--- src/rtl/adaptive_threshold_scanner.sv ---
// Raster-scanning 3x3 local-mean adaptive thresholder reading the middle RAM image buffer.
// Optional macro ATS_ZERO_BORDER_EN: out-of-image taps contribute 0 instead of the replicated edge pixel.
module adaptive_threshold_scanner #(
   parameter int unsigned WIDTH    = 128,
   parameter int unsigned HEIGHT   = 128,
   parameter int unsigned C_OFFSET = 4
) (
   input  logic       clock,
   input  logic       reset_n,
   input  logic       iStart,
   output logic       oBusy,
   output logic       oDone,
   output logic [7:0] oRdcol,
   output logic [7:0] oRdrow,
   input  logic [7:0] iRddata,
   output logic       oValid,
   input  logic       iReady,
   output logic [7:0] oCol,
   output logic [7:0] oRow,
   output logic       oBin
);

   localparam int          XMAX  = int'(WIDTH) - 1;
   localparam int          YMAX  = int'(HEIGHT) - 1;
   localparam logic [7:0]  XLAST = 8'(WIDTH - 1);
   localparam logic [7:0]  YLAST = 8'(HEIGHT - 1);
   localparam logic [12:0] OFS9  = 13'(9 * C_OFFSET);

   typedef enum logic [2:0] {
      IDLE,
      READ,
      LAST,
      OUT,
      DONE
   } state_t;

   state_t      state, stateNext;
   logic [3:0]  k, kNext;
   logic [12:0] sum, sumNext, sumFinal;
   logic [7:0]  x, y, xNext, yNext;
   logic [7:0]  centre, centreNext;
   logic [7:0]  rdColNext, rdRowNext;
   logic        validNext, binNext;
   logic [7:0]  colNext, rowNext;
   logic [7:0]  ax, ay;
   logic [3:0]  ak;
   logic [7:0]  addrCol, addrRow;
   logic        addrLoad;
   logic [12:0] dataTerm;
   logic [12:0] lhs;

`ifdef ATS_ZERO_BORDER_EN
   // tapOob tracks the address on the bus; dataOob lines up with its returning data.
   logic addrOob, tapOob, tapOobNext, dataOob;
`endif

   // Neighbour address for tap ak around (ax, ay), clamped onto the image.
   always_comb begin
      int tk, cx, cy;
      tk = int'(ak);
      cx = int'(ax) + (tk % 3) - 1;
      cy = int'(ay) + (tk / 3) - 1;
`ifdef ATS_ZERO_BORDER_EN
      addrOob = (cx < 0) || (cx > XMAX) || (cy < 0) || (cy > YMAX);
`endif
      if (cx < 0)
         cx = 0;
      else if (cx > XMAX)
         cx = XMAX;
      if (cy < 0)
         cy = 0;
      else if (cy > YMAX)
         cy = YMAX;
      addrCol = 8'(cx);
      addrRow = 8'(cy);
   end

`ifdef ATS_ZERO_BORDER_EN
   assign dataTerm = dataOob ? '0 : {5'b0, iRddata};
`else
   assign dataTerm = {5'b0, iRddata};
`endif

   assign sumFinal = sum + dataTerm;
   assign lhs      = 13'(9) * {5'b0, centre} + OFS9;
   assign oBusy    = (state != IDLE);
   assign oDone    = (state == DONE);

   always_comb begin
      stateNext  = state;
      kNext      = k;
      sumNext    = sum;
      xNext      = x;
      yNext      = y;
      centreNext = centre;
      validNext  = oValid;
      binNext    = oBin;
      colNext    = oCol;
      rowNext    = oRow;
      addrLoad   = 1'b0;
      ax         = x;
      ay         = y;
      ak         = k;

      case (state)
         IDLE: begin
            if (iStart) begin
               stateNext = READ;
               xNext     = '0;
               yNext     = '0;
               kNext     = '0;
               sumNext   = '0;
               addrLoad  = 1'b1;
               ax        = '0;
               ay        = '0;
               ak        = '0;
            end
         end

         READ: begin
            if (k != 4'd0)
               sumNext = sumFinal;
            if (k == 4'd5)
               centreNext = iRddata;
            if (k == 4'd8) begin
               stateNext = LAST;
            end else begin
               kNext    = k + 4'd1;
               addrLoad = 1'b1;
               ak       = k + 4'd1;
            end
         end

         LAST: begin
            sumNext   = sumFinal;
            binNext   = (lhs > sumFinal);
            colNext   = x;
            rowNext   = y;
            validNext = 1'b1;
            stateNext = OUT;
         end

         OUT: begin
            if (iReady) begin
               validNext = 1'b0;
               if (x == XLAST) begin
                  xNext = '0;
                  yNext = (y == YLAST) ? '0 : y + 8'd1;
               end else begin
                  xNext = x + 8'd1;
               end
               if (x == XLAST && y == YLAST) begin
                  stateNext = DONE;
               end else begin
                  stateNext = READ;
                  kNext     = '0;
                  sumNext   = '0;
                  addrLoad  = 1'b1;
                  ax        = xNext;
                  ay        = yNext;
                  ak        = '0;
               end
            end
         end

         DONE: stateNext = IDLE;

         default: stateNext = IDLE;
      endcase

      rdColNext = addrLoad ? addrCol : oRdcol;
      rdRowNext = addrLoad ? addrRow : oRdrow;
`ifdef ATS_ZERO_BORDER_EN
      tapOobNext = addrLoad ? addrOob : tapOob;
`endif
   end

   always_ff @(posedge clock or negedge reset_n) begin
      if (!reset_n) begin
         state  <= IDLE;
         k      <= '0;
         sum    <= '0;
         x      <= '0;
         y      <= '0;
         centre <= '0;
         oRdcol <= '0;
         oRdrow <= '0;
         oValid <= 1'b0;
         oBin   <= 1'b0;
         oCol   <= '0;
         oRow   <= '0;
      end else begin
         state  <= stateNext;
         k      <= kNext;
         sum    <= sumNext;
         x      <= xNext;
         y      <= yNext;
         centre <= centreNext;
         oRdcol <= rdColNext;
         oRdrow <= rdRowNext;
         oValid <= validNext;
         oBin   <= binNext;
         oCol   <= colNext;
         oRow   <= rowNext;
      end
   end

`ifdef ATS_ZERO_BORDER_EN
   always_ff @(posedge clock or negedge reset_n) begin
      if (!reset_n) begin
         tapOob  <= 1'b0;
         dataOob <= 1'b0;
      end else begin
         tapOob  <= tapOobNext;
         dataOob <= tapOob;
      end
   end
`endif

endmodule
--- config.mk ---
export PLATFORM = asap7
export DESIGN_NAME = adaptive_threshold_scanner
export DESIGN_NICKNAME = d
export VERILOG_FILES = /design/src/rtl/adaptive_threshold_scanner.sv
export SDC_FILE = /design/constraint.sdc
export NUM_CORES = 1
export LEC_CHECK = 0
export BUFFER_PORTS_ARGS = -buffer_cell BUFx2_ASAP7_75t_R
export CAP_MARGIN = 15
export CORE_MARGIN = 1
export CORE_UTILIZATION = 39
export CORNER = WC
export CTS_CLUSTER_SIZE = 30
export DETAILED_ROUTE_END_ITERATION = 8
export GPL_ROUTABILITY_DRIVEN = 0
export PLACE_DENSITY = 0.61
export SLEW_MARGIN = 20
export SYNTH_ARGS = -nofsm -noshare
export SYNTH_HDL_FRONTEND = slang
export SYNTH_SLANG_ARGS = --single-unit
--- constraint.sdc ---
# times in ps, capacitances in fF
create_clock -name clock -period 1090 [get_ports clock]
set_input_delay 54.5 -clock clock [delete_from_list [all_inputs] [get_ports clock]]
set_output_delay 54.5 -clock clock [all_outputs]
set_load 2 [all_outputs]
Yosys cells after proc, flatten, opt, wreduce, memory -nomap -nowiden
Cells that the tools add are included.
{"block": "totals", "register_bits": 78, "latchBits": 0, "ram_bits": 0, "mem_bits_ro": 0, "in_bits": 12, "out_inout_bits": 36, "elab_cells": 95, "n_memories": 0}
{"block": "classes", "add_sub_neg": 9, "mul": 1, "n_div": 2, "order_cmp": 5, "n_eq_ne": 13, "shift": 0, "mux": 41, "n_bitwise": 0, "n_reduce_logical": 12}
{"operator": "2-to-1 mux 8 bit", "count": 15}
{"operator": "adder 9 x 32 -> 32 bit", "count": 2}
{"operator": "> comparator 32 x 8 -> 1 bit, second input constant", "count": 2}
{"operator": "less-than comparator 32 x 1 -> 1 bit, second input constant", "count": 2}
{"operator": "one-hot mux 8 bit (2 select lines)", "count": 4}
{"operator": "subtractor 32 x 2 -> 32 bit, second input constant", "count": 2}
{"operator": "2-to-1 mux 13 bit", "count": 4}
{"operator": "one-hot mux 13 bit (4 select lines)", "count": 1}
{"operator": "divider 5 x 3 -> 32 bit, second input constant", "count": 1}
{"operator": "remainder unit 5 x 3 -> 32 bit, second input constant", "count": 1}
{"operator": "adder 8 x 1 -> 8 bit, second input constant", "count": 2}
{"operator": "equality test 8 x 7 -> 1 bit, second input constant", "count": 2}
{"operator": "2-to-1 mux 4 bit", "count": 4}
{"operator": "adder 12 x 6 -> 13 bit, second input constant", "count": 1}
{"operator": "adder 13 x 8 -> 13 bit", "count": 1}
{"operator": "> comparator 13 bit", "count": 1}
{"operator": "multiplier 4 x 8 -> 12 bit, first input constant", "count": 1}
{"operator": "2-to-1 mux 3 bit", "count": 4}
{"operator": "one-hot mux 3 bit (4 select lines)", "count": 1}
{"operator": "one-hot mux 4 bit (3 select lines)", "count": 1}
{"operator": "inequality test 2 bit, second input constant", "count": 5}
{"operator": "nonzero test 4 bit", "count": 2}
{"operator": "equality test 3 x 2 -> 1 bit, second input constant", "count": 2}
{"operator": "AND reduction 2 bit", "count": 3}
{"operator": "other kinds (14)", "count": 19}

Depth between registers and ports, before layout
Gate-level depths: netlist of run 1.
{"block": "depth", "ltp_word": 11, "mapped_depth": 25, "ltp_nobuf": 25}

Worst setup path before layout of run 1
No wires, ideal clock.
{"block": "synth_path", "path_kind": "flip-flop to flip-flop", "start": "register sum[0]", "end": "register oBin", "setup_time_ps": 12.6, "t_arrival_ps": 998.1, "required_time_ps": 1077.4, "slack_ps": 79.3, "path_stages_with_launch": 25, "n_path_buf": 0, "period_less_slack_ps": 1010.7, "cell_sequence": "DFFASRHQNx1 -> INVx1 -> AND2x2 -> FAx1 -> INVx1 -> FAx1 -> INVx1 -> FAx1 -> INVx1 -> FAx1 -> INVx1 -> FAx1 -> INVx1 -> FAx1 -> INVx1 -> FAx1 -> INVx1 -> NAND2x1 -> OA211x2 -> OR4x1 -> MAJx2 -> MAJx2 -> OA21x2 -> AO221x1 -> AO22x1"}
{"block": "synth_between", "elab_chain_len": 2}
{"item": "from (decl)", "line_no": "39", "text": "logic [12:0] sum, sumNext, sumFinal;"}
{"item": "from (signal assigned)", "line_no": "195", "text": "sum <= sumNext;"}
{"item": "adder 13 x 8 -> 13 bit", "line_no": "84", "text": "assign sumFinal = sum + dataTerm;"}
{"item": "> comparator 13 bit", "line_no": "136", "text": "binNext = (lhs > sumFinal);"}
{"item": "to (signal assigned)", "line_no": "202", "text": "oBin <= binNext;"}
{"item": "to (decl)", "line_no": "20", "text": "output logic oBin"}
Every way passes these cells.
A chain may end at the register's enable or synchronous reset.

Worst setup path in the final report of run 1
Ends and elaborated chain as after synthesis.

==> metrics.txt, run 1 <==
outcome=complete, no violations; core area=214.9 um^2; Initial DRC Count=169; root buffer cell=BUFx4; Slew @ Worst Pin=236.0 ps; H-tree depth=3; NumNets Final=799; Total Wirelength=1724 um; largest area contributor in the netlist=DFFASRHQNx1; min cycle time layout=1030 ps; die height=16.80 um; switching part of the total power=0.4282; post-synthesis sequential area ratio=0.3373; WL M2=714 um; CTS sink cnt=76; Worst R2R End=oBin$_DFFE_PN0P_; Final WS setup=60.26 ps; Initial Utilization=0.3974; Post-synth ARST share=1.000; Synth Flop Type=DFFASRHQNx1; die area=282.2 um^2; Tcrit/Tclk final=0.9447; P_int=0.3245 mW; CP max-delay cell=FAx1; CP most frequent cell=INVx1; synthesis-to-layout area growth=12.39%; final hold vios=0; ant diodes=0; Worst Clk Skew=6.963 ps; row count=54; final routed DRC violation total=0; Clock Latency Late Sink=95 ps; Final TNS setup=0 ps; mapped cell area=85.41 um^2; number of routed nets with antenna violations=0; worst r2r src=sum[0]$_DFFE_PN0P_; P_sw=0.2437 mW; worst-path fanout max=4; final setup vio count=0; delay-heaviest family, CP=adder cells; worst slack, placed=17.01 ps; R2R setup slack=60 ps; Post-Synthesis Cells=651; critical path arrival=1124 ps; first-pass GRT wire length=2796 um; placed cell count=855; DR vias/cell=7.005; CTS tree=done; I/O pins=48; total CTS buffers=9; Max clock buf depth=2; max_cap viols=0; fill count=1118; die extent in x=16.80 um; Pre-Repair DR Iteration Count=4; Max IR drop VDD=1515 uV; part of the power in registers=0.201; Seq cells post-synth=76; register area=28.81 um^2; Max Freq=0.9711 GHz; fin cells=885; synthesized area per cell=0.1312 um^2; Logic pwr share=0.718; vias=6199; CP Cell Sequence=INVx1 > AND2x2 > FAx1 > INVx1 > FAx1 > INVx1 > FAx1 > INVx1 > FAx1 > INVx1 > FAx1 > INVx1 > FAx1 > INVx1 > FAx1 > INVx1 > NAND2x1 > OA211x2 > OR4x1 > MAJx2 > MAJx2 > OA21x2 > AO221x1 > AO22x1; vias in the first global route=5695; post-synth top area share=0.3373; clock network power share=0.081; routed wire length per instance=1.948 um; clock-pin slew on the worst setup and hold paths=39 ps; post-synthesis cell type count=47; proportion of layout cells with a drive suffix above 1=0.3076; GRT overflow=0; multi-input logic area=49.50 um^2; static leakage=928.7 nW; Worst R2R Path Depth=24; Critical Path RT=1184 ps; Worst Hold Class=in2async; P per Cell Area=5929 nW/um^2; CP peak stage delay=103 ps; post-CTS sizing=0; RSZ-0062 raised after global routing=false; Worst Path Buf+Inv=8; Max-slew headroom=0.2624; number of port buffers=45; Crit Path Class=reg2reg; pin count of the biggest net entering global routing=45; GRT Total Usage=0.07509; crit path launch type=register; DR WL M4=110 um; Post-DP HPWL=1295 um; CP Capture Type=register; pins over their slew limit=0; M3 WL post-DR=859 um; synth warn=1; ranking of synthesized cells by area=DFFASRHQNx1 (34%), NAND2x1 (5.8%), OA21x2 (5.7%)
## synth_stat cells (all sizes together) (9+ instances only)
library cell	count
FA	15
OA21	48
INV	93
OAI22	13
NAND2	58
AO221	11
OA211	9
OR4	12
BUF	37
OAI21	30
OR2	14
AND4	12
NOR2	19
DFFASRHQN	76
AO21	49
XNOR2	24
AND2	22
OR3	32
XOR2	10
AND3	23
## sequential cells by signal (all words and copies together), names as in the netlist, 4 cells and up
register / cells
x: 8
oCol: 8
k: 4
sum: 13
centre: 8
y: 8
oRdcol: 7
oRdrow: 7
oRow: 8
## cell type report
type	count	area share
flip-flops and latches	76	0.3001
multi-input cells	443	0.5156
tie cells	78	0.03554
well taps	108	0.03281
inverters	93	0.04238
clock inverters	4	0.003645
clock buffers	12	0.01564
repair buffers	71	0.05422
## layer usage
metal	global-route usage	vias up	part of all wire
M4	0.01599	42	0.064
M1	-	2351	-
M5	0.01858	0	0.023
M2	0.1809	3516	0.41
M7	0	-	0
M6	0	0	0
M3	0.1505	290	0.50
## worst max-delay path by stage
stage	startpoint	slack, ps	depth (start not counted)	end
after global routing	sum[0]$_DFFE_PN0P_	9	24	oBin$_DFFE_PN0P_
after floorplan	sum[0]$_DFFE_PN0P_	79	24	oBin$_DFFE_PN0P_
after detailed placement	sum[0]$_DFFE_PN0P_	17	24	oBin$_DFFE_PN0P_
after CTS	sum[0]$_DFFE_PN0P_	13	24	oBin$_DFFE_PN0P_
final	sum[0]$_DFFE_PN0P_	60	24	oBin$_DFFE_PN0P_
after global placement	sum[0]$_DFFE_PN0P_	37	24	oBin$_DFFE_PN0P_
## through the flow
step | instance area [um^2] | util | hold slack, ps | power [mW]
after detailed placement | 93.12 | 0.4333 | 84.68 | 0.5225
after floorplan | 88.73 | - | 26.25 | 0.4733
after CTS | 95.78 | 0.4456 | 13.66 | 0.5698
after global placement | 93.12 | 0.4333 | 82.40 | 0.5182
final | 95.99 | 0.4466 | 15.95 | 0.5691
after global routing | 95.99 | 0.4466 | 11.76 | 0.5939
## kinds of logic (layout without fill, tap and decap cells)
logic type,Yosys count,count (layout),synth area share
and+or+nand+nor,198,198,0.2120
other,2,78,0.001024
AOI/OAI and AO/OA,192,192,0.2617
adders and majority gates,19,19,0.04199
buffers and inverters,130,180,0.08211
xor gates and xnor gates,34,34,0.06384
DFF,76,76,0.3373
## timing repair
action / 4_1_cts / 5_1_grt
endpoints found under the setup margin: 0 / 1
setup buffers: 0 / 3
endpoints found under the hold margin: 40 / 0
hold buffers: 11 / 0
## tightest hold or removal path, delay by kind of cell
kind                   cells  cell delay [ps]
buffers and inverters      3              103
## layout by cell type (no fill, tap or decap), types with 22 or more instances in the layout
cell	instances
OA21x2	48
AND2x2	22
OR3x1	31
XNOR2x2	24
DFFASRHQNx1	76
AO21x1	48
AND3x1	22
INVx1	93
OAI21x1	30
NAND2x1	57
TIEHIx1	76
BUFx2	69
## power groups by stage
stage,Sequential [mW],Clock (mW),Combinational (mW)
5_1_grt,0.116,0.0487,0.429
3_3_place_gp,0.116,0,0.402
6_report,0.115,0.0460,0.409
4_1_cts,0.115,0.0468,0.408
2_1_floorplan,0.113,0,0.360
3_5_place_dp,0.116,0,0.406
Note: power is estimated with default switching activity, not from simulation.
==> run 2: changes to the inputs <==
- clock period: 1090 -> 970 ps (I/O delays scaled with it)
==> run 2 against run 1 <==
Net effect:
- the run now ends with negative setup slack unresolved
- sequential share of layout area shrank 0.46 points
- global-route usage is essentially flat
- non-clock buffer count grew 20
- fmax grew 2.4%
- final cell count grew 2.3%
- flip-flop and latch count is the same
- critical path type unchanged
- largest power group unchanged
==> metrics.txt, run 2 (same netlist as run 1, synthesis figures left out) <==
outcome=finished with violations; failing checks=negative setup slack; worst slack, placed=-63.26 ps (-80.27 ps); ant diodes=0 (unchanged); number of port buffers=45 (unchanged); static leakage=954.4 nW (+2.8%); commonest non-fill, non-tap cells in the layout=INVx1 (93), BUFx2 (89), DFFASRHQNx1 (76), TIEHIx1 (76), NAND2x1 (57); Critical Path RT=1066 ps (-118 ps); CTS tree=done; critical path arrival=1102 ps (-21 ps); final routed DRC violation total=0 (unchanged); WL M2=725 um (+1.5%); Worst R2R Path Depth=24 (unchanged); crit path launch=sum[0]$_DFFE_PN0P_; most common cell after layout, fill and taps aside=INVx1; final instance area=97.48 um^2 (+1.5%); crit path launch type=register; largest reg by FF count=sum; max reg flops=13 (unchanged); core area=214.9 um^2 (unchanged); Total Wirelength=1718 um (-0.35%); R2R setup slack=-36 ps (-96 ps); Hold EP=centre[1]$_DFFE_PN0P_; vias=6265 (+1.1%); M3 WL post-DR=851 um (-0.93%); total CTS buffers=9 (unchanged); Tcrit/Tclk final=1.037 (+0.09248); synthesis-to-layout area growth=14.13%; pins over their slew limit=0 (unchanged); die height=16.80 um (unchanged); Pre-Repair DR Iteration Count=4 (unchanged); Max IR drop VDD=2097 uV (+38%); root buffer cell=BUFx4; min cycle time layout=1006 ps (-23.66 ps); vias in the first global route=5789 (+1.7%); NumNets Final=819 (+2.5%); final hold vios=0 (unchanged); HP Start=iRddata[1]; GRT overflow=0 (unchanged); number of routed nets with antenna violations=0 (unchanged); Hold WS=12.28 ps (-3.668 ps); P per Cell Area=6644 nW/um^2 (+12%); DP Area=94.51 um^2 (+1.5%); DR WL M4=102 um (-7.3%); DR vias/cell=6.923 (-1.2%); worst r2r src=sum[0]$_DFFE_PN0P_; Max clock buf depth=2 (unchanged); max_cap viols=0 (unchanged); first-pass GRT wire length=2817 um (+0.75%); Crit Path Class=reg2reg; Max-slew headroom=0.2771 (+0.01472); die area=282.2 um^2 (unchanged); routed wire length per instance=1.898 um (-2.6%); proportion of layout cells with a drive suffix above 1=0.3250 (+0.01738); Max Freq=0.9940 GHz (+2.4%); CP Capture Type=register; RSZ-0062 raised after global routing=true; GRT Total Usage=0.07521 (+0.0001215); Initial DRC Count=160 (-5.3%); Post-DP HPWL=1309 um (+1.1%); Slew @ Worst Pin=231.3 ps (-4.711 ps); WHS Path Cells=3; worst-path fanout max=4 (unchanged); final setup vio count=1 (+1); pin count of the biggest net entering global routing=47 (+4.4%); H-tree depth=3 (unchanged); clock-pin slew on the worst setup and hold paths=40 ps (about the same); Worst Hold Class=in2reg; Final WS setup=-36.08 ps (-96.34 ps); Worst Clk Skew=7.670 ps (+0.7069 ps); die extent in x=16.80 um (unchanged); Initial Utilization=0.3974 (unchanged); row count=54 (unchanged); Clock Latency Late Sink=96 ps (about the same); Worst R2R End=oBin$_DFFE_PN0P_; CTS sink cnt=76 (unchanged); I/O pins=48 (unchanged)
==> run 2: cell count changes in the layout (fill, tap and decap cells not counted), sizes merged <==
| cell | delta |
|---|---|
| INV | -2 |
| BUF | +22 |
==> run 2: layout make-up <==
class	count	area (um^2)
fillers	1122	117.5
well taps	108	3.149
clock inverters	2	0.1750
multi-input cells	443	49.50
tie cells	78	3.412
clock buffers	14	1.648
flip-flops and latches	76	28.81
repair buffers	91	6.721
inverters	93	4.068
==> run 2: worst max-delay path by stage <==
| stage | to | slack, ps | cells past startpoint |
|---|---|---|---|
| after floorplan | oBin$_DFFE_PN0P_ | -41 | 24 |
| after global placement | oBin$_DFFE_PN0P_ | -51 | 24 |
| after detailed placement | oBin$_DFFE_PN0P_ | -63 | 24 |
| after CTS | oBin$_DFFE_PN0P_ | -41 | 24 |
| after global routing | oBin$_DFFE_PN0P_ | -87 | 24 |
| final | oBin$_DFFE_PN0P_ | -36 | 24 |
==> run 2: through the flow <==
stage | total power, mW | utilization | std cells | setup TNS, ps
3_5_place_dp | 0.5918 | 0.4397 | 874 | -63.26
4_1_cts | 0.6462 | 0.4522 | 902 | -41.34
5_1_grt | 0.6771 | 0.4535 | 905 | -86.95
3_3_place_gp | 0.5879 | 0.4397 | 874 | -50.92
6_report | 0.6476 | 0.4535 | 905 | -36.08
2_1_floorplan | 0.5317 | - | 727 | -40.72
==> run 2: routing by layer <==
layer	vias up	track usage	share of wire
M7	-	0	0
M6	0	0	0
M4	44	0.01377	0.059
M1	2392	-	-
M3	273	0.1467	0.50
M5	0	0.02074	0.023
M2	3556	0.1860	0.42
==> run 2: report_power, final <==
part / internal (mW) / switching [mW] / leakage, nW
Clock: 0.0249 / 0.0260 / 31.4
Sequential: 0.108 / 0.0180 / 167
Combinational: 0.239 / 0.231 / 756
==> run 2: repair_timing <==
action / 4_1_cts / 5_1_grt
pin swaps: 2 / 1
setup buffers: 3 / 1
hold endpoints to repair: 37 / 0
endpoints found under the setup margin: 1 / 1
gates cloned: 0 / 0
hold buffers: 9 / 0
gates resized for setup: 0 / 0
==> run 2: critical path, cell delays in order (launching register included) <==
cell and delay (ps):
DFFASRHQNx1 94, INVx1 20, AND2x2 35, FAx1 30, INVx1 27, FAx1 33, INVx1 27, FAx1 34
INVx1 26, FAx1 33, INVx1 27, FAx1 34, INVx1 27, FAx1 36, INVx1 28, FAx1 107
INVx1 32, NAND2x1 30, OA211x2 68, OR4x1 61, MAJx2 45, MAJx2 41, OA21x2 26, AO221x1 45
AO22x1 40
